Note: the PDK is modified. The flow below ran on ASAP7 with modified .lib files, in which the cells' delays, pin capacitances and power were randomly rescaled. The results are therefore not those of the original ASAP7. The other PDK files (.lef, .gds, wire RC) are unchanged.

--- src/rtl/ex_mem_dual.sv ---
// Dual-lane EX/MEM register that holds the pipeline while multiplies finish, then commits both lanes together.
// Optional stall-cycle performance counter is built when EXMEM_PERF_EN is defined.
module ex_mem_dual #(
  parameter int MAXWAIT = 40
) (
  input  logic        clk,
  input  logic        reset,
  input  logic [31:0] solutione,
  input  logic [31:0] solutione2,
  input  logic [31:0] writedatae,
  input  logic [31:0] writedatae2,
  input  logic [4:0]  writerege,
  input  logic [4:0]  writerege2,
  input  logic        regwritee,
  input  logic        regwritee2,
  input  logic        memtorege,
  input  logic        memtorege2,
  input  logic        memwritee,
  input  logic        memwritee2,
  input  logic        multsele,
  input  logic        multsele2,
  input  logic        multready,
  input  logic        multready2,
  input  logic        flushe,
  output logic [31:0] aluoutm,
  output logic [31:0] aluoutm2,
  output logic [31:0] writedatam,
  output logic [31:0] writedatam2,
  output logic [4:0]  writeregm,
  output logic [4:0]  writeregm2,
  output logic        regwritem,
  output logic        regwritem2,
  output logic        memtoregm,
  output logic        memtoregm2,
  output logic        memwritem,
  output logic        memwritem2,
  output logic        stallmul,
  output logic        mulerr,
  output logic [31:0] stallcount
);
  localparam int CW = (MAXWAIT > 1) ? $clog2(MAXWAIT) : 1;

  typedef struct packed {
    logic [31:0] sol;
    logic [31:0] wd;
    logic [4:0]  wr;
    logic        rw;
    logic        mtr;
    logic        mw;
  } lane_t;

  typedef enum logic {IDLE, MULWAIT} state_t;

  state_t        state, state_nxt;
  lane_t         e1, e2, m1, m2, m1_nxt, m2_nxt;
  lane_t         hold1, hold2, hold1_nxt, hold2_nxt;
  logic          done1, done2, done1_nxt, done2_nxt;
  logic [CW-1:0] cnt, cnt_nxt;
  logic          mulerr_nxt, stall_raw;
  logic          pend1, pend2, all_done, timeout;

  assign e1 = {solutione, writedatae, writerege, regwritee, memtorege, memwritee};
  assign e2 = {solutione2, writedatae2, writerege2, regwritee2, memtorege2, memwritee2};

  assign pend1    = multsele & ~multready;
  assign pend2    = multsele2 & ~multready2;
  assign all_done = (done1 | multready) & (done2 | multready2);
  assign timeout  = (cnt == CW'(MAXWAIT - 1));

  always_comb begin
    state_nxt  = state;
    hold1_nxt  = hold1;
    hold2_nxt  = hold2;
    done1_nxt  = done1;
    done2_nxt  = done2;
    cnt_nxt    = cnt;
    mulerr_nxt = mulerr;
    m1_nxt     = '0;
    m2_nxt     = '0;
    stall_raw  = 1'b0;
    case (state)
      IDLE: begin
        if (flushe) begin
          state_nxt = IDLE;
        end else if (pend1 || pend2) begin
          // Non-pending solutions are captured now; forwarding changes under the bubbles.
          stall_raw = 1'b1;
          state_nxt = MULWAIT;
          hold1_nxt = e1;
          hold2_nxt = e2;
          if (pend1) hold1_nxt.sol = '0;
          if (pend2) hold2_nxt.sol = '0;
          done1_nxt = ~pend1;
          done2_nxt = ~pend2;
          cnt_nxt   = '0;
        end else begin
          m1_nxt = e1;
          m2_nxt = e2;
        end
      end
      MULWAIT: begin
        if (flushe) begin
          state_nxt = IDLE;
          done1_nxt = 1'b0;
          done2_nxt = 1'b0;
        end else begin
          if (!done1 && multready) begin
            hold1_nxt.sol = solutione;
            done1_nxt     = 1'b1;
          end
          if (!done2 && multready2) begin
            hold2_nxt.sol = solutione2;
            done2_nxt     = 1'b1;
          end
          if (all_done || timeout) begin
            m1_nxt     = hold1;
            m2_nxt     = hold2;
            m1_nxt.sol = done1 ? hold1.sol : (multready ? solutione : '0);
            m2_nxt.sol = done2 ? hold2.sol : (multready2 ? solutione2 : '0);
            state_nxt  = IDLE;
            done1_nxt  = 1'b0;
            done2_nxt  = 1'b0;
            if (!all_done) mulerr_nxt = 1'b1;
          end else begin
            stall_raw = 1'b1;
            cnt_nxt   = cnt + 1'b1;
          end
        end
      end
      default: state_nxt = IDLE;
    endcase
  end

  assign stallmul = stall_raw & ~reset;

  always_ff @(posedge clk or posedge reset) begin
    if (reset) begin
      state  <= IDLE;
      m1     <= '0;
      m2     <= '0;
      hold1  <= '0;
      hold2  <= '0;
      done1  <= 1'b0;
      done2  <= 1'b0;
      cnt    <= '0;
      mulerr <= 1'b0;
    end else begin
      state  <= state_nxt;
      m1     <= m1_nxt;
      m2     <= m2_nxt;
      hold1  <= hold1_nxt;
      hold2  <= hold2_nxt;
      done1  <= done1_nxt;
      done2  <= done2_nxt;
      cnt    <= cnt_nxt;
      mulerr <= mulerr_nxt;
    end
  end

  assign aluoutm     = m1.sol;
  assign aluoutm2    = m2.sol;
  assign writedatam  = m1.wd;
  assign writedatam2 = m2.wd;
  assign writeregm   = m1.wr;
  assign writeregm2  = m2.wr;
  assign regwritem   = m1.rw;
  assign regwritem2  = m2.rw;
  assign memtoregm   = m1.mtr;
  assign memtoregm2  = m2.mtr;
  assign memwritem   = m1.mw;
  assign memwritem2  = m2.mw;

`ifdef EXMEM_PERF_EN
  logic [31:0] perf_cnt;

  always_ff @(posedge clk or posedge reset) begin
    if (reset)         perf_cnt <= '0;
    else if (stallmul) perf_cnt <= perf_cnt + 32'd1;
  end

  assign stallcount = perf_cnt;
`else
  assign stallcount = '0;
`endif

endmodule

--- config.mk ---
export PLATFORM = asap7
export DESIGN_NAME = ex_mem_dual
export DESIGN_NICKNAME = d
export VERILOG_FILES = /design/src/rtl/ex_mem_dual.sv
export SDC_FILE = /design/constraint.sdc
export NUM_CORES = 1
export LEC_CHECK = 0
export ABC_AREA = 0
export BUFFER_PORTS_ARGS = -buffer_cell BUFx2_ASAP7_75t_R
export CAP_MARGIN = 20
export CORE_MARGIN = 1.2
export CORE_UTILIZATION = 55
export CORNER = TC
export CTS_BUF_LIST = BUFx2_ASAP7_75t_R BUFx4_ASAP7_75t_R BUFx8_ASAP7_75t_R
export DETAILED_ROUTE_END_ITERATION = 6
export MAX_ROUTING_LAYER = M5
export PLACE_DENSITY = 0.82
export SETUP_SLACK_MARGIN = 15.0
export SYNTH_ARGS = -nofsm -noshare
export SYNTH_HDL_FRONTEND = slang
export SYNTH_SLANG_ARGS = --single-unit
export TC_NLDM_LIB_FILES = /design/modified/asap7sc7p5t_AO_RVT_TT_nldm_211120.lib /design/modified/asap7sc7p5t_INVBUF_RVT_TT_nldm_220122.lib /design/modified/asap7sc7p5t_OA_RVT_TT_nldm_211120.lib /design/modified/asap7sc7p5t_SIMPLE_RVT_TT_nldm_211120.lib /design/modified/asap7sc7p5t_SEQ_RVT_TT_nldm_220123.lib
--- constraint.sdc ---
# times in ps, capacitances in fF
create_clock -name clk -period 2180 [get_ports clk]
set_input_delay 218 -clock clk [delete_from_list [all_inputs] [get_ports clk]]
set_output_delay 218 -clock clk [all_outputs]
set_load 2 [all_outputs]
--- asap7_excerpts/config.mk ---
# From asap7/config.mk (excerpt)
# The design's config.mk overrides what is set with ?=.
export DONT_USE_CELLS          = *x1p*_ASAP7* *xp*_ASAP7*
export DONT_USE_CELLS          += SDF* ICG*
export PLACE_DENSITY ?= 0.60
export MIN_ROUTING_LAYER       ?= M2
export MIN_CLK_ROUTING_LAYER   ?= M4
export MAX_ROUTING_LAYER       ?= M7
--- asap7_excerpts/tech.lef ---
# From asap7/lef/asap7_tech_1x_201209.lef (excerpt)
LAYER M1
  TYPE ROUTING ;
  DIRECTION VERTICAL ;
  PITCH 0.036 ;
  WIDTH 0.018 ;
END M1
LAYER M2
  TYPE ROUTING ;
  DIRECTION HORIZONTAL ;
  WIDTH 0.018 ;
  PITCH 0.045 0.036 ;
END M2
LAYER M3
  TYPE ROUTING ;
  DIRECTION VERTICAL ;
  PITCH 0.036 ;
  WIDTH 0.018 ;
END M3
LAYER M4
  TYPE ROUTING ;
  DIRECTION HORIZONTAL ;
  PITCH 0.048 ;
  WIDTH 0.024 ;
END M4
LAYER M5
  TYPE ROUTING ;
  DIRECTION VERTICAL ;
  PITCH 0.048 ;
  WIDTH 0.024 ;
END M5
LAYER M6
  TYPE ROUTING ;
  DIRECTION HORIZONTAL ;
  PITCH 0.064 ;
  WIDTH 0.032 ;
END M6
LAYER M7
  TYPE ROUTING ;
  DIRECTION VERTICAL ;
  PITCH 0.064 ;
  WIDTH 0.032 ;
  TYPE ROUTING ;
  DIRECTION VERTICAL ;
END M7
# From asap7/lef/asap7sc7p5t_28_R_1x_220121a.lef (excerpt)
SITE asap7sc7p5t
  CLASS CORE ;
  SIZE 0.054 BY 0.270 ;
END asap7sc7p5t
--- asap7_excerpts/setRC.tcl ---
# From asap7/setRC.tcl (excerpt)
# kohm/um and fF/um, for estimates until the routed wires are extracted.
set_layer_rc -layer M2 -resistance 4.62311E-02 -capacitance 1.84542E-01
set_layer_rc -layer M3 -resistance 3.63251E-02 -capacitance 1.53955E-01
set_layer_rc -layer M4 -resistance 2.03083E-02 -capacitance 1.89434E-01
set_layer_rc -layer M5 -resistance 1.93005E-02 -capacitance 1.71593E-01
set_layer_rc -layer M6 -resistance 1.18619E-02 -capacitance 1.76146E-01
set_layer_rc -layer M7 -resistance 1.25311E-02 -capacitance 1.47030E-01
set_wire_rc -signal -resistance 3.23151E-02 -capacitance 1.73323E-01
set_wire_rc -clock -resistance 5.13971E-02 -capacitance 1.44549E-01
--- asap7_excerpts/modified/cells.lib ---
/* modified .lib (not the original values) */
/* An excerpt, not the whole library; the values are the modified ones that the flow read. It holds,
   for a selection of cell families, the type with the most total area after synthesis of the first
   run. Some cells of the worst setup path after synthesis of the first run are included. Delay
   tables are given for some arcs of that path, cut to the rows and columns near its slews and
   loads. Further tables are examples, with their first few index points only. All files have the
   units and conditions of the first. Everything else is left out. */
/* /design/modified/asap7sc7p5t_AO_RVT_TT_nldm_211120.lib (modified) */
library (asap7sc7p5t_AO_RVT_TT_nldm_211120) {
  delay_model : table_lookup;
  capacitive_load_unit (1,ff);
  leakage_power_unit : "1pW";
  time_unit : "1ps";
  voltage_unit : "1V";
  nom_voltage : 0.7;
  lu_table_template (delay_template_7x7_x1) {
    variable_1 : input_net_transition;
    variable_2 : total_output_net_capacitance;
  }
  power_lut_template (power_template_7x7_x1) {
    variable_1 : input_transition_time;
    variable_2 : total_output_net_capacitance;
  }
  cell (AO32x1_ASAP7_75t_R) {
    area : 0.11664;
    leakage_power () {
      value : 67.8004;
    }
    pin (Y) {
      direction : output;
      function : "(A1 * A2 * A3) + (B1 * B2)";
      max_capacitance : 46.08;
      timing () {
        related_pin : "A1";
        timing_sense : positive_unate;
        timing_type : combinational;
        cell_rise (delay_template_7x7_x1) {
          index_1 ("5, 10");
          index_2 ("0.72, 1.44");
          values ( \
            "36.4282, 42.47", \
            "38.5572, 44.6873" \
          );
        }
      }
      internal_power () {
        related_pin : "B2";
        when : "(!A1 * !A2 * !A3 * B1)";
        rise_power (power_template_7x7_x1) {
          index_1 ("5, 10");
          index_2 ("0.72, 1.44");
          values ( \
            "0.105815, 0.109653", \
            "0.103215, 0.107009" \
          );
        }
      }
    }
    pin (A1) {
      direction : input;
      capacitance : 0.512447;
    }
    pin (A2) {
      direction : input;
      capacitance : 0.425209;
    }
    pin (A3) {
      direction : input;
      capacitance : 0.474634;
    }
    pin (B1) {
      direction : input;
      capacitance : 0.451912;
    }
    pin (B2) {
      direction : input;
      capacitance : 0.409156;
    }
  }
}
/* /design/modified/asap7sc7p5t_INVBUF_RVT_TT_nldm_220122.lib (modified) */
library (asap7sc7p5t_INVBUF_RVT_TT_nldm_211120) {
  lu_table_template (delay_template_7x7_x1) {
    variable_1 : input_net_transition;
    variable_2 : total_output_net_capacitance;
  }
  power_lut_template (power_template_7x7_x1) {
    variable_1 : input_transition_time;
    variable_2 : total_output_net_capacitance;
  }
  cell (BUFx2_ASAP7_75t_R) {
    area : 0.0729;
    leakage_power () {
      value : 72.3058;
    }
    pin (Y) {
      direction : output;
      function : "A";
      max_capacitance : 92.16;
      timing () {
        related_pin : "A";
        timing_sense : positive_unate;
        timing_type : combinational;
        cell_rise (delay_template_7x7_x1) {
          index_1 ("5, 10, 20");
          index_2 ("1.44, 2.88, 5.76");
          values ( \
            "18.853, 22.5442, 29.1957", \
            "20.832, 24.4456, 31.219", \
            "24.4285, 28.0665, 34.6886" \
          );
        }
      }
      internal_power () {
        related_pin : "A";
        rise_power (power_template_7x7_x1) {
          index_1 ("5, 10, 20");
          index_2 ("1.44, 2.88");
          values ( \
            "0.206814, 0.216704", \
            "0.202476, 0.211545", \
            "0.193448, 0.199237" \
          );
        }
      }
    }
    pin (A) {
      direction : input;
      capacitance : 0.384681;
    }
  }
  cell (INVx1_ASAP7_75t_R) {
    area : 0.04374;
    leakage_power () {
      value : 33.2532;
    }
    pin (Y) {
      direction : output;
      function : "!A";
      max_capacitance : 46.08;
      timing () {
        related_pin : "A";
        timing_sense : negative_unate;
        timing_type : combinational;
        cell_rise (delay_template_7x7_x1) {
          index_1 ("5, 10");
          index_2 ("11.52, 23.04, 46.08");
          values ( \
            "86.4625, 165.448, 323.363", \
            "89.5082, 168.387, 326.295" \
          );
        }
      }
    }
    pin (A) {
      direction : input;
      capacitance : 0.539337;
    }
  }
}
/* /design/modified/asap7sc7p5t_OA_RVT_TT_nldm_211120.lib (modified) */
library (asap7sc7p5t_OA_RVT_TT_nldm_211120) {
  lu_table_template (delay_template_7x7_x1) {
    variable_1 : input_net_transition;
    variable_2 : total_output_net_capacitance;
  }
  cell (OA21x2_ASAP7_75t_R) {
    area : 0.10206;
    leakage_power () {
      value : 151.149;
    }
    pin (Y) {
      direction : output;
      function : "(A1 * B) + (A2 * B)";
      max_capacitance : 92.16;
      timing () {
        related_pin : "A1";
        timing_sense : positive_unate;
        timing_type : combinational;
        cell_rise (delay_template_7x7_x1) {
          index_1 ("5, 10");
          index_2 ("1.44, 2.88");
          values ( \
            "29.6592, 34.8449", \
            "31.7978, 36.9799" \
          );
        }
      }
    }
    pin (A1) {
      direction : input;
      capacitance : 0.399372;
    }
    pin (A2) {
      direction : input;
      capacitance : 0.421122;
    }
    pin (B) {
      direction : input;
      capacitance : 0.412311;
    }
  }
}
/* /design/modified/asap7sc7p5t_SIMPLE_RVT_TT_nldm_211120.lib (modified) */
library (asap7sc7p5t_SIMPLE_RVT_TT_nldm_211120) {
  lu_table_template (delay_template_7x7_x1) {
    variable_1 : input_net_transition;
    variable_2 : total_output_net_capacitance;
  }
  cell (AND2x2_ASAP7_75t_R) {
    area : 0.08748;
    leakage_power () {
      value : 121.327;
    }
    pin (Y) {
      direction : output;
      function : "(A * B)";
      max_capacitance : 92.16;
      timing () {
        related_pin : "A";
        timing_sense : positive_unate;
        timing_type : combinational;
        cell_rise (delay_template_7x7_x1) {
          index_1 ("160, 320");
          index_2 ("1.44, 2.88");
          values ( \
            "50.5705, 55.6353", \
            "61.6321, 67.2098" \
          );
        }
      }
    }
    pin (A) {
      direction : input;
      capacitance : 0.367328;
    }
    pin (B) {
      direction : input;
      capacitance : 0.400005;
    }
  }
  cell (NAND2x1_ASAP7_75t_R) {
    area : 0.08748;
    leakage_power () {
      value : 56.566;
    }
    pin (Y) {
      direction : output;
      function : "(!A) + (!B)";
      max_capacitance : 46.08;
      timing () {
        related_pin : "A";
        timing_sense : negative_unate;
        timing_type : combinational;
        cell_rise (delay_template_7x7_x1) {
          index_1 ("5, 10");
          index_2 ("0.72, 1.44");
          values ( \
            "12.6601, 16.2764", \
            "14.7528, 18.4879" \
          );
        }
      }
    }
    pin (A) {
      direction : input;
      capacitance : 0.940674;
    }
    pin (B) {
      direction : input;
      capacitance : 0.940814;
    }
  }
  cell (NOR2x1_ASAP7_75t_R) {
    area : 0.08748;
    leakage_power () {
      value : 48.4171;
    }
    pin (Y) {
      direction : output;
      function : "(!A * !B)";
      max_capacitance : 46.08;
      timing () {
        related_pin : "A";
        timing_sense : negative_unate;
        timing_type : combinational;
        cell_rise (delay_template_7x7_x1) {
          index_1 ("5, 10, 20");
          index_2 ("0.72, 1.44, 2.88");
          values ( \
            "15.8584, 20.6524, 30.0966", \
            "18.4276, 23.2594, 32.7527", \
            "22.5068, 27.8833, 37.4275" \
          );
        }
      }
    }
    pin (A) {
      direction : input;
      capacitance : 1.05143;
    }
    pin (B) {
      direction : input;
      capacitance : 1.06804;
    }
  }
  cell (OR2x2_ASAP7_75t_R) {
    area : 0.08748;
    leakage_power () {
      value : 114.141;
    }
    pin (Y) {
      direction : output;
      function : "(A) + (B)";
      max_capacitance : 92.16;
      timing () {
        related_pin : "A";
        timing_sense : positive_unate;
        timing_type : combinational;
        cell_rise (delay_template_7x7_x1) {
          index_1 ("5, 10");
          index_2 ("1.44, 2.88");
          values ( \
            "30.6518, 36.2409", \
            "33.5744, 39.1899" \
          );
        }
      }
    }
    pin (A) {
      direction : input;
      capacitance : 0.385105;
    }
    pin (B) {
      direction : input;
      capacitance : 0.395781;
    }
  }
  cell (TIEHIx1_ASAP7_75t_R) {
    area : 0.04374;
    leakage_power () {
      value : 0.613783;
    }
    pin (H) {
      direction : output;
      function : "1";
    }
  }
  cell (XNOR2x2_ASAP7_75t_R) {
    area : 0.16038;
    leakage_power () {
      value : 196.326;
    }
    pin (Y) {
      direction : output;
      function : "(A * B) + (!A * !B)";
      max_capacitance : 92.16;
      timing () {
        related_pin : "A";
        timing_sense : positive_unate;
        timing_type : combinational;
        when : "B";
        cell_rise (delay_template_7x7_x1) {
          index_1 ("5, 10, 20");
          index_2 ("1.44, 2.88, 5.76");
          values ( \
            "28.1536, 32.9049, 41.0644", \
            "29.638, 34.3887, 42.5498", \
            "32.5283, 37.2632, 45.394" \
          );
        }
      }
    }
    pin (A) {
      direction : input;
      capacitance : 0.914296;
    }
    pin (B) {
      direction : input;
      capacitance : 0.883927;
    }
  }
}
/* /design/modified/asap7sc7p5t_SEQ_RVT_TT_nldm_220123.lib (modified) */
library (asap7sc7p5t_SEQ_RVT_TT_nldm_220123) {
  lu_table_template (delay_template_7x7) {
    variable_1 : input_net_transition;
    variable_2 : total_output_net_capacitance;
  }
  power_lut_template (passive_power_template_7x1) {
    variable_1 : input_transition_time;
  }
  cell (DFFASRHQNx1_ASAP7_75t_R) {
    area : 0.37908;
    leakage_power () {
      value : 230.844;
    }
    pin (QN) {
      direction : output;
      function : "IQN";
      max_capacitance : 46.08;
      timing () {
        related_pin : "CLK";
        timing_sense : non_unate;
        timing_type : rising_edge;
        cell_rise (delay_template_7x7) {
          index_1 ("5, 10, 20");
          index_2 ("0.72, 1.44");
          values ( \
            "54.876, 60.4257", \
            "56.7214, 62.2693", \
            "60.3117, 65.8781" \
          );
        }
      }
    }
    pin (CLK) {
      direction : input;
      capacitance : 0.356432;
      internal_power () {
        when : "(!D * !RESETN * !SETN * !QN)";
        rise_power (passive_power_template_7x1) {
          index_1 ("5, 10, 20");
          values ( \
            "0.280365, 0.277313, 0.272189" \
          );
        }
      }
    }
    pin (D) {
      direction : input;
      capacitance : 0.432493;
    }
    pin (RESETN) {
      direction : input;
      capacitance : 0.569638;
    }
    pin (SETN) {
      direction : input;
      capacitance : 0.831176;
    }
    ff (IQN,IQNN) {
      clear : "!SETN";
      clocked_on : "CLK";
      next_state : "!D";
      preset : "!RESETN";
    }
  }
}
(results with the modified .lib)
# --- Word-level counts from Yosys, hierarchy flattened ---
# Index checks and enable logic that the tools add are counted.
word_totals:
  reg_bits: 298
  in_bits: 151
  output_inout_bits: 178
  wordCells: 114
op_classes:
  add_sub_neg: 1
  n_eq_ne: 9
  n_mux: 48
  n_bitwise: 14
  reduce_logical: 13
ops:
  columns: ["cell", "count"]
  rows:
  - ["$mux W72", 12]
  - ["$mux W32", 10]
  - ["$pmux W72 S2", 2]
  - ["$pmux W32 S2", 2]
  - ["$mux W6", 4]
  - ["$reduce_and A4 Y1", 4]
  - ["$mux W1", 14]
  - ["$pmux W6 S2", 1]
  - ["$reduce_and A3 Y1", 3]
  - ["$ne A2 B2 Y1 const B", 4]
  - ["$ne A4 B2 Y1 const B", 2]
  - ["$not A1 Y1", 8]
  - ["$add A6 B1 Y6 const B", 1]
  - ["$eq A6 B6 Y1 const B", 1]
  - ["$pmux W1 S2", 3]
  - ["$and A1 B1 Y1", 4]
  - ["$ne A2 B1 Y1 const B", 2]
  - ["$logic_and A1 B1 Y1", 2]
  - ["$logic_not A1 Y1", 2]
  - ["$logic_or A1 B1 Y1", 2]
  - ["$or A1 B1 Y1", 2]

# --- Longest topological paths before layout ---
# Gate-level depths: netlist of the first run.
depth:
  word_depth: 7
  ltp_mapped: 9
  mapped_depth_nobuf: 5

# --- Worst setup path after synthesis of the first run ---
# OpenSTA, ideal clock, no wires.
synth_timing:
  path_type: "input to output"
  start: "input port reset"
  end: "output port stallmul"
  t_arrival_ps: 1611.2
  required_time_ps: 1962.0
  path_slack_ps: 350.8
  cell_stages: 2
  path_buffers: 0
  cell_sequence: "INVx1 > AND2x2"
synth_via:
  elab_chain_len: 2
synth_lines:
  columns: ["element", "line", "source"]
  rows:
  - ["from (decl)", "7", "input logic reset,"]
  - ["$not A1 Y1", "134", "assign stallmul = stall_raw & ~reset;"]
  - ["$and A1 B1 Y1", "134", null]
  - ["to (decl)", "37", "output logic stallmul,"]
# Every way passes these cells.

# --- Worst setup path after layout of the first run ---
layout_timing:
  start: "input port flushe"
  end: "output port stallmul"
layout_via:
  elab_chain_len: 3
  word_cells_on_any_way: 4
  classes_between: "3 x mux; 1 x bitwise"
layout_lines:
  columns: ["element", "line", "source"]
  rows:
  - ["from (decl)", "24", "input logic flushe,"]
  - ["$mux W1, on equally long branches", "102, 83", null]
  - ["$pmux W1 S2 (*)", "81", "case (state)"]
  - ["net stall_raw", "59", "logic mulerr_nxt, stall_raw;"]
  - ["$and A1 B1 Y1 (*)", "134", null]
# Mark *: on every way through the listed nets, which the timed path passes. The rest lies on a longest branch.

# --- Cells and area after synthesis of the first run, for the excerpt's cell types ---
synth_cells_by_type:
  columns: ["lib_cell", "count", "area_um2"]
  rows:
  - ["DFFASRHQNx1", 298, 112.966]
  - ["AO32x1", 178, 20.762]
  - ["BUFx2", 193, 14.070]
  - ["INVx1", 300, 13.122]
  - ["OA21x2", 86, 8.777]
  - ["NAND2x1", 85, 7.436]
  - ["AND2x2", 7, 0.612]
  - ["NOR2x1", 4, 0.350]
  - ["XNOR2x2", 2, 0.321]
  - ["OR2x2", 3, 0.262]
  - ["TIEHIx1", 1, 0.044]
  - ["types not in the excerpt (18)", 66, 8.136]
  - ["all cells", 1223, 186.857]

# --- Slew, load and delay along the worst setup path after synthesis of the first run ---
# OpenSTA, ideal clock, no wires.
synth_path_start:
  path_type: "input to output"
  input_arrival_ps: 218.0
synth_arcs:
  columns: ["lib_cell", "pins", "edges", "in_slew_ps", "load_cap_fF", "arc_delay_ps", "t_out_ps"]
  rows:
  - ["INVx1", "A -> Y", "fall -> rise", 0.0, 170.12, 1170.6, 1388.6]
  - ["AND2x2", "A -> Y", "rise -> rise", 2575.8, 2.00, 222.6, 1611.2]
synth_capture:
  t_arrival_ps: 1611.2
  required_time_ps: 1962.0
  path_slack_ps: 350.8

(results with the modified .lib)
==> results by group, run 1 <==
Die
  – Initial core utilization: 56.3%
  – Chip Width: 20.8 um
  – Die area: 434 um2
  – Num rows: 67
  – DIE HEIGHT: 20.8 um
  – I/O pin count: 329
  – Core area: 332 um2

Clocking
  – CTS tree: built
  – CTS Hold Bufs: 0
  – Clock latency on the worst-skew pair: 99 ps
  – Clock root cell: BUFx4
  – Cts repair resizes: 0
  – Clk sinks: 298
  – H-Tree Level Count: 2
  – Worst-path clk slew: 14 ps
  – Post-CTS Setup Inserts: 0
  – CTS Buf Count: 40
  – Max Root-Sink Buffers: 3

Synth
  – Top cells by area, synth: DFFASRHQNx1 (60%), AO32x1 (11%), BUFx2 (7.5%)
  – Synth Warn #: 1
  – Post-synthesis area per instance: 0.153 um2
  – Synth Register Bits: 298
  – Top-area cell type share of the netlist area: 60.5%
  – Leading area contributor after synthesis: DFFASRHQNx1
  – Post-synthesis sequential area ratio: 60.5%
  – Cell variety after synth: 29
  – Mapped Area: 187 um2
  – Synthesized instance count: 1,223

Drt
  – M2 wire length: 1.22 mm
  – Average wire per cell in the routed design: 2.13 um
  – M3 Wirelength: 1.90 mm
  – Via-to-Cell Ratio: 6.97
  – DR iter-0 viols: 524
  – Antenna viol nets, final: 0
  – M4 routed WL: 603 um
  – Routed wire length: 3.96 mm
  – Drt first pass iters: 4
  – Via count: 13,000
  – DRC errors left: 0
  – Top sig layer: M5

Worst hold path
  – Min-Delay Startpoint: cnt[0]
  – Hold Crit Class: flip-flop to flip-flop

Power and ir drop
  – Comb pwr share: 22.3%
  – Switch Pwr: 0.0997 mW
  – LEAKAGE: 92.5 nW
  – Switching Fraction: 24.9%
  – Clk pwr share: 34.4%
  – Seq pwr share: 43.2%
  – Power Dens Cells: 1790 nW/um2
  – Internal power: 0.300 mW
  – Peak supply drop: 0.537 mV

GRT
  – Tot GR Track Use: 14.0%
  – Largest net degree at the start of global routing: 155
  – Number of global-route vias before repair: 12,200
  – First-pass GRT wire length: 6.16 mm
  – GRT overflow: 0

Critical path
  – Worst setup EP type: primary output
  – CP arrival: 594 ps
  – Crit path largest cell delay: 92 ps
  – CP max FO: 85
  – CP required: 1962 ps
  – Worst r2r src: state
  – Startpoint types: input port
  – Critical path cell sequence: BUFx2 -> NOR2x1 -> BUFx6f -> INVx1 -> OR3x1 -> NAND2x1 -> AND2x2 -> BUFx2
  – Worst Setup Path Type: input port to primary output
  – Crit path top cell by count: BUFx2
  – CP startpoint: flushe
  – Slowest CP cell: OR3x1

Placement
  – Gpl congestion: 0.622
  – Post-DP HPWL: 2.59 mm
  – PortBufs: 296
  – Placed Area: 214 um2

Layout
  – Layout overhead on the synthesized area: 19.5%
  – # diodes: 0
  – Share of post-route cells with drive strength above 1: 29.7%
  – Final net count: 1,853
  – Design Area, Final: 223 um2

Timing
  – Final Hold Fails: 0
  – Max-slew headroom: 12.6%
  – Final setup viols: 0
  – Post-route clock skew: 6.62 ps
  – Fin crit share: 37.3%
  – RSZ-0062 raised after global routing: false
  – Min cycle time layout: 812 ps
  – Post-route setup TNS: 0 ps
  – Fmax: 1.23 GHz
  – Fin. max-slew vios: 0
  – Actual slew at the worst max-slew pin: 280 ps

Run status
  – Outcome: finished clean

Flow run
  – Max cap viols: 0
cell usage after synthesis (all sizes together):
library cell / count
TIEHI: 1
AND2: 7
OR3: 3
OA21: 86
INV: 302
DFFASRHQN: 298
TIELO: 1
OR4: 2
AND5: 1
NAND2: 85
AO21: 4
XNOR2: 2
BUF: 201
NOR3: 1
OAI21: 3
AND3: 3
AOI22: 4
AO32: 208
NOR2: 4
OR2: 3
OA22: 2
OR5: 2
routing by layer:
layer  track usage (%)  vias up
M6                   -        0
M4                4.73      234
M3                21.3     1228
M7                   -        -
M5                3.83        0
M2                23.3     6946
M1                   -     4565
critical path: cells and delay by family:
family                 cells  cell delay (ps)
AND/OR/NAND/NOR            4              184
buffers and inverters      4              177
power groups by stage:
stage	combinational (mW)	sequential [mW]	clock, mW
6_report	0.0894	0.173	0.138
3_3_place_gp	0.0868	0.175	0
5_1_grt	0.0942	0.174	0.144
4_1_cts	0.0888	0.173	0.139
2_1_floorplan	0.0808	0.176	0
3_5_place_dp	0.0884	0.176	0
cells by family after synthesis:
group / count (synthesis) / share of synthesized area, %
other: 2 / 0.0468
xor gates and xnor gates: 2 / 0.172
buffers and inverters: 503 / 15.2
AOI/OAI and AO/OA: 307 / 18.8
and+or+nand+nor: 111 / 5.39
DFF: 298 / 60.5
per-stage QoR:
| step | util [%] | power (mW) | cells | hold slack [ps] | worst slack (ps) |
|---|---|---|---|---|---|
| floorplan | - | 0.256 | 1551 | 75.3 | 351 |
| global placement | 64.3 | 0.262 | 1793 | 78.5 | 1394 |
| detailed placement | 64.3 | 0.264 | 1793 | 79.7 | 1374 |
| CTS | 67.1 | 0.401 | 1861 | 79.7 | 1370 |
| global route | 67.2 | 0.413 | 1862 | 83.2 | 1350 |
| finish | 67.2 | 0.400 | 1862 | 79.4 | 1368 |
cell usage in the layout (no fill, tap or decap), types with 2 or more instances in the layout:
master and n:
AND2x2 7, BUFx4 5, AO32x2 30, OA21x2 86
OR3x1 3, INVx3 2, OA22x2 2, AND3x1 3
AO32x1 178, BUFx8 43, AO21x1 3, BUFx6f 13
BUFx2 313, NOR2x1 4, INVx1 299, TIELOx1 32
NAND2x1 85, XNOR2x2 2, OAI21x1 3, OR4x1 2
AOI22x1 4, OR5x1 2, OR2x2 3, TIEHIx1 298
INVx2 4, DFFASRHQNx1 298
flip-flops by register name, summed over array words and instances, names as in the netlist, 5 cells and up:
name and flops:
writeregm2 5, hold2 72, hold1 72, writeregm 5, cnt 6, writedatam2 32, aluoutm 32, writedatam 32
aluoutm2 32
layout make-up:
type | count | area (um2)
timing repair buffer | 310 | 23.8
fill | 1607 | 109
sequential | 298 | 113
clock inverter | 3 | 0.175
inverter | 302 | 13.3
clock buffer | 65 | 9.27
tap | 134 | 3.91
tie | 330 | 14.4
multi-input combinational | 420 | 45.5
worst paths after layout:
| check | to | slack (ps) | cells past startpoint |
|---|---|---|---|
| worst max-delay path | stallmul | 1368 | 8 |
| worst min-delay path | cnt[0] | 79 | 1 |
| worst max register to register | hold2[48] | 1636 | 6 |
| worst min register to register | cnt[0] | 79 | 1 |
| max in group asynchronous | hold2[34] | 1754 | 5 |
| min in group asynchronous | cnt[5] | 129 | 2 |
Power figures use the tool's default switching activity.
==> run 2, diff against run 1 <==
clock period = 845 ps   (was 2180 ps; I/O delays follow)
(results with the modified .lib)
==> run 2 against run 1 <==
Net effect: worst setup slack worse by 1100 ps; clock skew decreased by 1.0 ps; global-route usage is 0.22 points lower; critical path depth shrank 1; wire length shrank 0.96%; non-clock buffer count grew 2; critical endpoint unchanged; largest cell class unchanged.
==> results by group, run 2 (synthesis gave the netlist of run 1 again) <==
Die
  – DIE HEIGHT: 20.8 um (unchanged)
  – I/O pin count: 329 (unchanged)
  – Chip Width: 20.8 um (unchanged)
  – Die area: 434 um2 (unchanged)
  – Initial core utilization: 56.3% (unchanged)
  – Num rows: 67 (unchanged)
  – Core area: 332 um2 (unchanged)

Critical path
  – CP required: 761 ps (was 1962 ps)
  – Slowest CP cell: OR3x1 (unchanged)
  – Worst Setup Path Type: flip-flop to primary output (was input port to primary output)
  – CP arrival: 539 ps (was 594 ps)
  – Critical path cell sequence: NOR2x1 -> BUFx6f -> INVx1 -> OR3x1 -> NAND2x1 -> AND2x2 -> BUFx2 (was BUFx2 -> NOR2x1 -> BUFx6f -> INVx1 -> OR3x1 -> NAND2x1 -> AND2x2 -> BUFx2)
  – CP max FO: 85 (unchanged)
  – Startpoint types: flip-flop (was input port)
  – Worst setup EP type: primary output (unchanged)
  – Crit path largest cell delay: 91 ps (was 92 ps)

Timing
  – Final Hold Fails: 0 (unchanged)
  – Final setup viols: 0 (unchanged)
  – Post-route setup TNS: 0 ps (unchanged)
  – Final worst setup slack: 222 ps (was 1368 ps)
  – Post-route clock skew: 5.62 ps (was 6.62 ps)
  – Actual slew at the worst max-slew pin: 272 ps (was 280 ps)
  – Max-slew headroom: 15.1% (was 12.6%)
  – Fin. max-slew vios: 0 (unchanged)
  – Fmax: 1.60 GHz
  – RSZ-0062 raised after global routing: false (unchanged)
  – Fin crit share: 73.8%
  – Min cycle time layout: 623 ps

Clocking
  – CTS Buf Count: 40 (unchanged)
  – Clk sinks: 298 (unchanged)
  – H-Tree Level Count: 2 (unchanged)
  – Clock latency on the worst-skew pair: 98 ps (was 99 ps)
  – Clock root cell: BUFx4 (unchanged)
  – CTS tree: built (unchanged)
  – Max Root-Sink Buffers: 3 (unchanged)
  – Worst-path clk slew: 15 ps (was 14 ps)

Drt
  – Drt first pass iters: 4 (unchanged)
  – Antenna viol nets, final: 0 (unchanged)
  – DR iter-0 viols: 617 (was 524)
  – Via count: 13,100 (was 13,000)
  – Routed wire length: 3.92 mm (was 3.96 mm)
  – Via-to-Cell Ratio: 6.99 (was 6.97)
  – Average wire per cell in the routed design: 2.10 um (was 2.13 um)
  – DRC errors left: 0 (unchanged)

Layout
  – Final net count: 1,855 (was 1,853)
  – Reg area: 113 um2 (unchanged)
  – Design Area, Final: 224 um2 (was 223 um2)
  – FILL cells: 1,638 (was 1,607)
  – Footprint of the multi-input gates: 45.5 um2 (unchanged)
  – Layout overhead on the synthesized area: 19.8% (was 19.5%)
  – Top flop regs: hold1 (72), hold2 (72) (unchanged)
  – Commonest non-fill, non-tap cells in the layout: BUFx2 (310), INVx1 (299), DFFASRHQNx1 (298), TIEHIx1 (298), AO32x1 (178) (was BUFx2 (313), INVx1 (299), DFFASRHQNx1 (298), TIEHIx1 (298), AO32x1 (178))
  – Share of post-route cells with drive strength above 1: 29.9% (was 29.7%)
  – Commonest non-fill, non-tap cell in the layout: BUFx2 (unchanged)
  – # diodes: 0 (unchanged)

Worst hold path
  – Hold Crit Class: input port to asynchronous set/reset pin (was flip-flop to flip-flop)

Power and ir drop
  – LEAKAGE: 93.1 nW (was 92.5 nW)
  – Seq pwr share: 43.1% (was 43.2%)
  – Switch Pwr: 0.264 mW (was 0.0997 mW)
  – Switching Fraction: 25.4% (was 24.9%)
  – Clk pwr share: 34.8% (was 34.4%)
  – Power Dens Cells: 4630 nW/um2 (was 1790 nW/um2)
  – Peak supply drop: 1.32 mV (was 0.537 mV)
  – Comb pwr share: 22.2% (was 22.3%)
  – Internal power: 0.773 mW (was 0.300 mW)

GRT
  – First-pass GRT wire length: 6.08 mm (was 6.16 mm)
  – GRT overflow: 0 (unchanged)
  – Largest net degree at the start of global routing: 142 (was 155)
  – Tot GR Track Use: 13.8% (was 14.0%)
  – Number of global-route vias before repair: 12,100 (was 12,200)

Placement
  – Placed Area: 214 um2 (about the same)
  – Post-DP HPWL: 2.58 mm (was 2.59 mm)
  – PortBufs: 296 (unchanged)
  – Gpl congestion: 0.617 (was 0.622)
  – Pre-CTS WS: 307 ps (was 1374 ps)

Flow run
  – Max cap viols: 0 (unchanged)

Run status
  – Outcome: finished clean (unchanged)
run 2: cell types whose count changed in the layout (fill, tap and decap cells not counted):
cell,change
INVx2,+5
BUFx2,-3
BUFx6f,+1
INVx11,+1
INVx3,+1
INVx4,+1
run 2: final timing paths:
kind / slack, ps / endpoint / start / depth (start not counted)
hold reg to reg: 78 / cnt[0] / cnt[0] / 1
setup / recovery: 222 / stallmul / state / 7
max in group asynchronous: 470 / writedatam2[20] / reset / 6
hold / removal: 16 / cnt[0] / reset / 3
setup reg to reg: 290 / hold2[30] / state / 7
min in group clk: 19 / hold2[53] / solutione2[13] / 2
run 2: area by class of cell:
class / count / area share, %
flip-flops and latches: 298 / 50.5
multi-input cells: 420 / 20.3
repair buffers: 312 / 10.7
tie cells: 330 / 6.45
inverters: 302 / 5.99
clock buffers: 61 / 4.01
well taps: 134 / 1.75
clock inverters: 11 / 0.313
run 2: metrics by stage:
stage                     util [%]  std cells  power (mW)  hold slack (ps)
final                         67.4       1868        1.04             16.1
after global routing          67.4       1868        1.07             8.91
after CTS                     67.3       1867        1.04             12.1
after detailed placement      64.4       1794       0.681             78.6
after global placement        64.4       1794       0.676             78.6
after floorplan                  -       1551       0.658             75.3
run 2: what timing repair did:
item / CTS / global route
resized for setup: 0 / 0
hold buffers: 1 / 0
endpoints found under the hold margin: 1 / 0
setup buffers: 0 / 0
run 2: power groups by stage:
stage	Sequential [mW]	Clock (mW)	Combinational (mW)
2_1_floorplan	0.449	0	0.208
3_3_place_gp	0.452	0	0.224
3_5_place_dp	0.453	0	0.228
4_1_cts	0.446	0.362	0.228
5_1_grt	0.449	0.375	0.242
6_report	0.446	0.360	0.230
run 2: critical path: cells and delay by family (launching register included):
family                 cells  cell delay, ps
DFF                        1              87
and+or+nand+nor            4             197
buffers and inverters      3             152
run 2: routing by layer:
metal | track usage (%) | vias up | routed length [um]
M1 | - | 4573 | -
M2 | 24.3 | 7007 | 1240
M3 | 20.5 | 1253 | 1850
M4 | 4.27 | 218 | 620
M5 | 3.39 | 0 | 208
M6 | - | 0 | 0
M7 | - | - | 0
==> run 3, diff against run 2 <==
clock period = 600 ps   (was 845 ps; I/O delays follow)
(results with the modified .lib)
==> run 3 against run 2 <==
Net effect: cell area rose by 5.3%; sequential share of layout area down 2.6 points; die area stayed put; clock power grew 56%; register-to-register slack lost 150 ps; critical path type unchanged; largest cell class unchanged.
==> results by group, run 3 (synthesis gave the netlist of run 1 again) <==
Critical path
  – CP required: 540 ps (was 761 ps)
  – CP max FO: 6 (was 85)
  – Worst Setup Path Type: flip-flop to primary output (unchanged)
  – R2r setup slk: 140 ps (was 290 ps)
  – Startpoint types: flip-flop (unchanged)
  – Worst Reg-to-Reg Cells: 5 (was 7)
  – CP arrival: 462 ps (was 539 ps)
  – Slowest CP cell: OR3x1 (unchanged)
  – Critical path cell sequence: NOR2x1 -> INVx1 -> OR3x1 -> NAND2x1 -> AND2x2 -> BUFx2 (was NOR2x1 -> BUFx6f -> INVx1 -> OR3x1 -> NAND2x1 -> AND2x2 -> BUFx2)
  – Crit path largest cell delay: 87 ps (was 91 ps)
  – Crit. path cell count: 6 (was 7)
  – CP delay by family, top: simple AND/OR/NAND/NOR gates (unchanged)
  – CP startpoint: state (unchanged)
  – Worst setup EP type: primary output (unchanged)
  – Worst r2r src: state (unchanged)
  – CP bufs+invs: 2 (was 3)
  – Worst R2R End: aluoutm2[29] (was hold2[30])

Clocking
  – Max Root-Sink Buffers: 3 (unchanged)
  – CTS tree: built (unchanged)
  – H-Tree Level Count: 2 (unchanged)
  – Post-CTS Setup Inserts: 0 (unchanged)
  – Worst-path clk slew: 15 ps (about the same)
  – CTS Buf Count: 41 (was 40)
  – Clk sinks: 298 (unchanged)
  – Cts repair resizes: 0 (unchanged)
  – Clock root cell: BUFx4 (unchanged)
  – Clock latency on the worst-skew pair: 99 ps (was 98 ps)

Run status
  – Outcome: finished clean (unchanged)

Drt
  – Antenna viol nets, final: 0 (unchanged)
  – Via-to-Cell Ratio: 6.83 (was 6.99)
  – Routed wire length: 4.15 mm (was 3.92 mm)
  – DRC errors left: 0 (unchanged)
  – Drt first pass iters: 4 (unchanged)
  – Average wire per cell in the routed design: 2.06 um (was 2.10 um)
  – Via count: 13,800 (was 13,100)
  – DR iter-0 viols: 460 (was 617)

Timing
  – Actual slew at the worst max-slew pin: 270 ps (was 272 ps)
  – Fin crit share: 87.1%
  – Post-route setup TNS: 0 ps (unchanged)
  – Final worst setup slack: 77.7 ps (was 222 ps)
  – RSZ-0062 raised after global routing: false (unchanged)
  – Max-slew headroom: 15.5% (was 15.1%)
  – Fin. max-slew vios: 0 (unchanged)
  – Fmax: 1.91 GHz
  – Final setup viols: 0 (unchanged)
  – Final Hold Fails: 0 (unchanged)
  – Post-route clock skew: 6.71 ps (was 5.62 ps)
  – Hold WS: 12.4 ps (was 16.1 ps)
  – Min cycle time layout: 522 ps

Layout
  – # diodes: 0 (unchanged)
  – Layout overhead on the synthesized area: 26.2% (was 19.8%)
  – Share of post-route cells with drive strength above 1: 35.5% (was 29.9%)
  – Top flop regs: hold1 (72), hold2 (72) (unchanged)
  – Commonest non-fill, non-tap cell in the layout: BUFx2 (unchanged)
  – FILL cells: 1,436 (was 1,638)
  – Post-Layout Cell Count: 2,019 (was 1,868)
  – Final net count: 2,003 (was 1,855)
  – Commonest non-fill, non-tap cells in the layout: BUFx2 (454), INVx1 (299), DFFASRHQNx1 (298), TIEHIx1 (298), AO32x1 (178) (was BUFx2 (310), INVx1 (299), DFFASRHQNx1 (298), TIEHIx1 (298), AO32x1 (178))
  – Final Core Density: 71.0% (was 67.4%)
  – Design Area, Final: 236 um2 (was 224 um2)

Die
  – Core area: 332 um2 (unchanged)
  – I/O pin count: 329 (unchanged)
  – DIE HEIGHT: 20.8 um (unchanged)
  – Die area: 434 um2 (unchanged)
  – Initial core utilization: 56.3% (unchanged)
  – Chip Width: 20.8 um (unchanged)
  – Num rows: 67 (unchanged)

Placement
  – Placed Area: 214 um2 (about the same)
  – Pre-CTS WS: 143 ps (was 307 ps)
  – Post-DP HPWL: 2.61 mm (was 2.58 mm)
  – Placed cell count: 1,797 (was 1,794)
  – PortBufs: 296 (unchanged)
  – Gpl congestion: 0.631 (was 0.617)

GRT
  – Tot GR Track Use: 14.7% (was 13.8%)
  – GRT overflow: 0 (unchanged)
  – Number of global-route vias before repair: 12,800 (was 12,100)
  – First-pass GRT wire length: 6.48 mm (was 6.08 mm)
  – Largest net degree at the start of global routing: 141 (was 142)

Power and ir drop
  – Peak supply drop: 2.08 mV (was 1.32 mV)
  – LEAKAGE: 99.5 nW (was 93.1 nW)
  – Power Dens Cells: 6510 nW/um2 (was 4630 nW/um2)
  – Pwr Total: 1.53 mW (was 1.04 mW)

Worst hold path
  – Cells on Worst Hold Path: 3
  – WHS Endpoint: writedatam2[29]
  – Min-Delay Startpoint: writedatae2[29]
  – Hold Crit Class: input port to flip-flop (was input port to asynchronous set/reset pin)

Flow run
  – Max cap viols: 0 (unchanged)
## run 3: changes by cell type in the layout (fill, tap and decap cells not counted), sizes merged
cell and delta:
BUF +155, INV -4
## run 3: how the worst max path moves through the flow
stage / end / slack [ps]
floorplan: stallmul / 94
finish: stallmul / 78
detailed placement: aluoutm[8] / 143
global placement: aluoutm[17] / 142
global route: stallmul / 52
CTS: stallmul / 73
## run 3: power by group
part           leakage (nW)  total [mW]  internal, mW  switching, mW
clock network          7.60       0.562         0.389          0.173
logic                  52.9       0.344         0.181          0.163
registers              39.1       0.629         0.588         0.0404
## run 3: tightest hold or removal path, cell delays in order
cell and delay (ps):
BUFx2 16, BUFx2 20, AO32x1 30
## run 3: routing by layer
| metal | routed length [um] | track usage (%) | vias to the layer above |
|---|---|---|---|
| M7 | 0 | - | - |
| M6 | 0 | - | 0 |
| M5 | 208 | 3.32 | 0 |
| M4 | 616 | 4.04 | 232 |
| M3 | 2070 | 23.4 | 1329 |
| M2 | 1260 | 24.5 | 7354 |
| M1 | - | - | 4872 |
## run 3: layout make-up
class | count | area, um2 | area share [%]
flip-flops and latches | 298 | 113 | 47.9
repair buffers | 459 | 34.7 | 14.7
clock buffers | 69 | 10.5 | 4.45
inverters | 302 | 13.4 | 5.68
clock inverters | 7 | 0.437 | 0.186
tie cells | 330 | 14.4 | 6.12
multi-input cells | 420 | 45.5 | 19.3
well taps | 134 | 3.91 | 1.66
## run 3: repair_timing
item,in CTS,in global routing
hold endpoints to repair,350,1
setup endpoints to repair,0,0
hold buffers,145,1
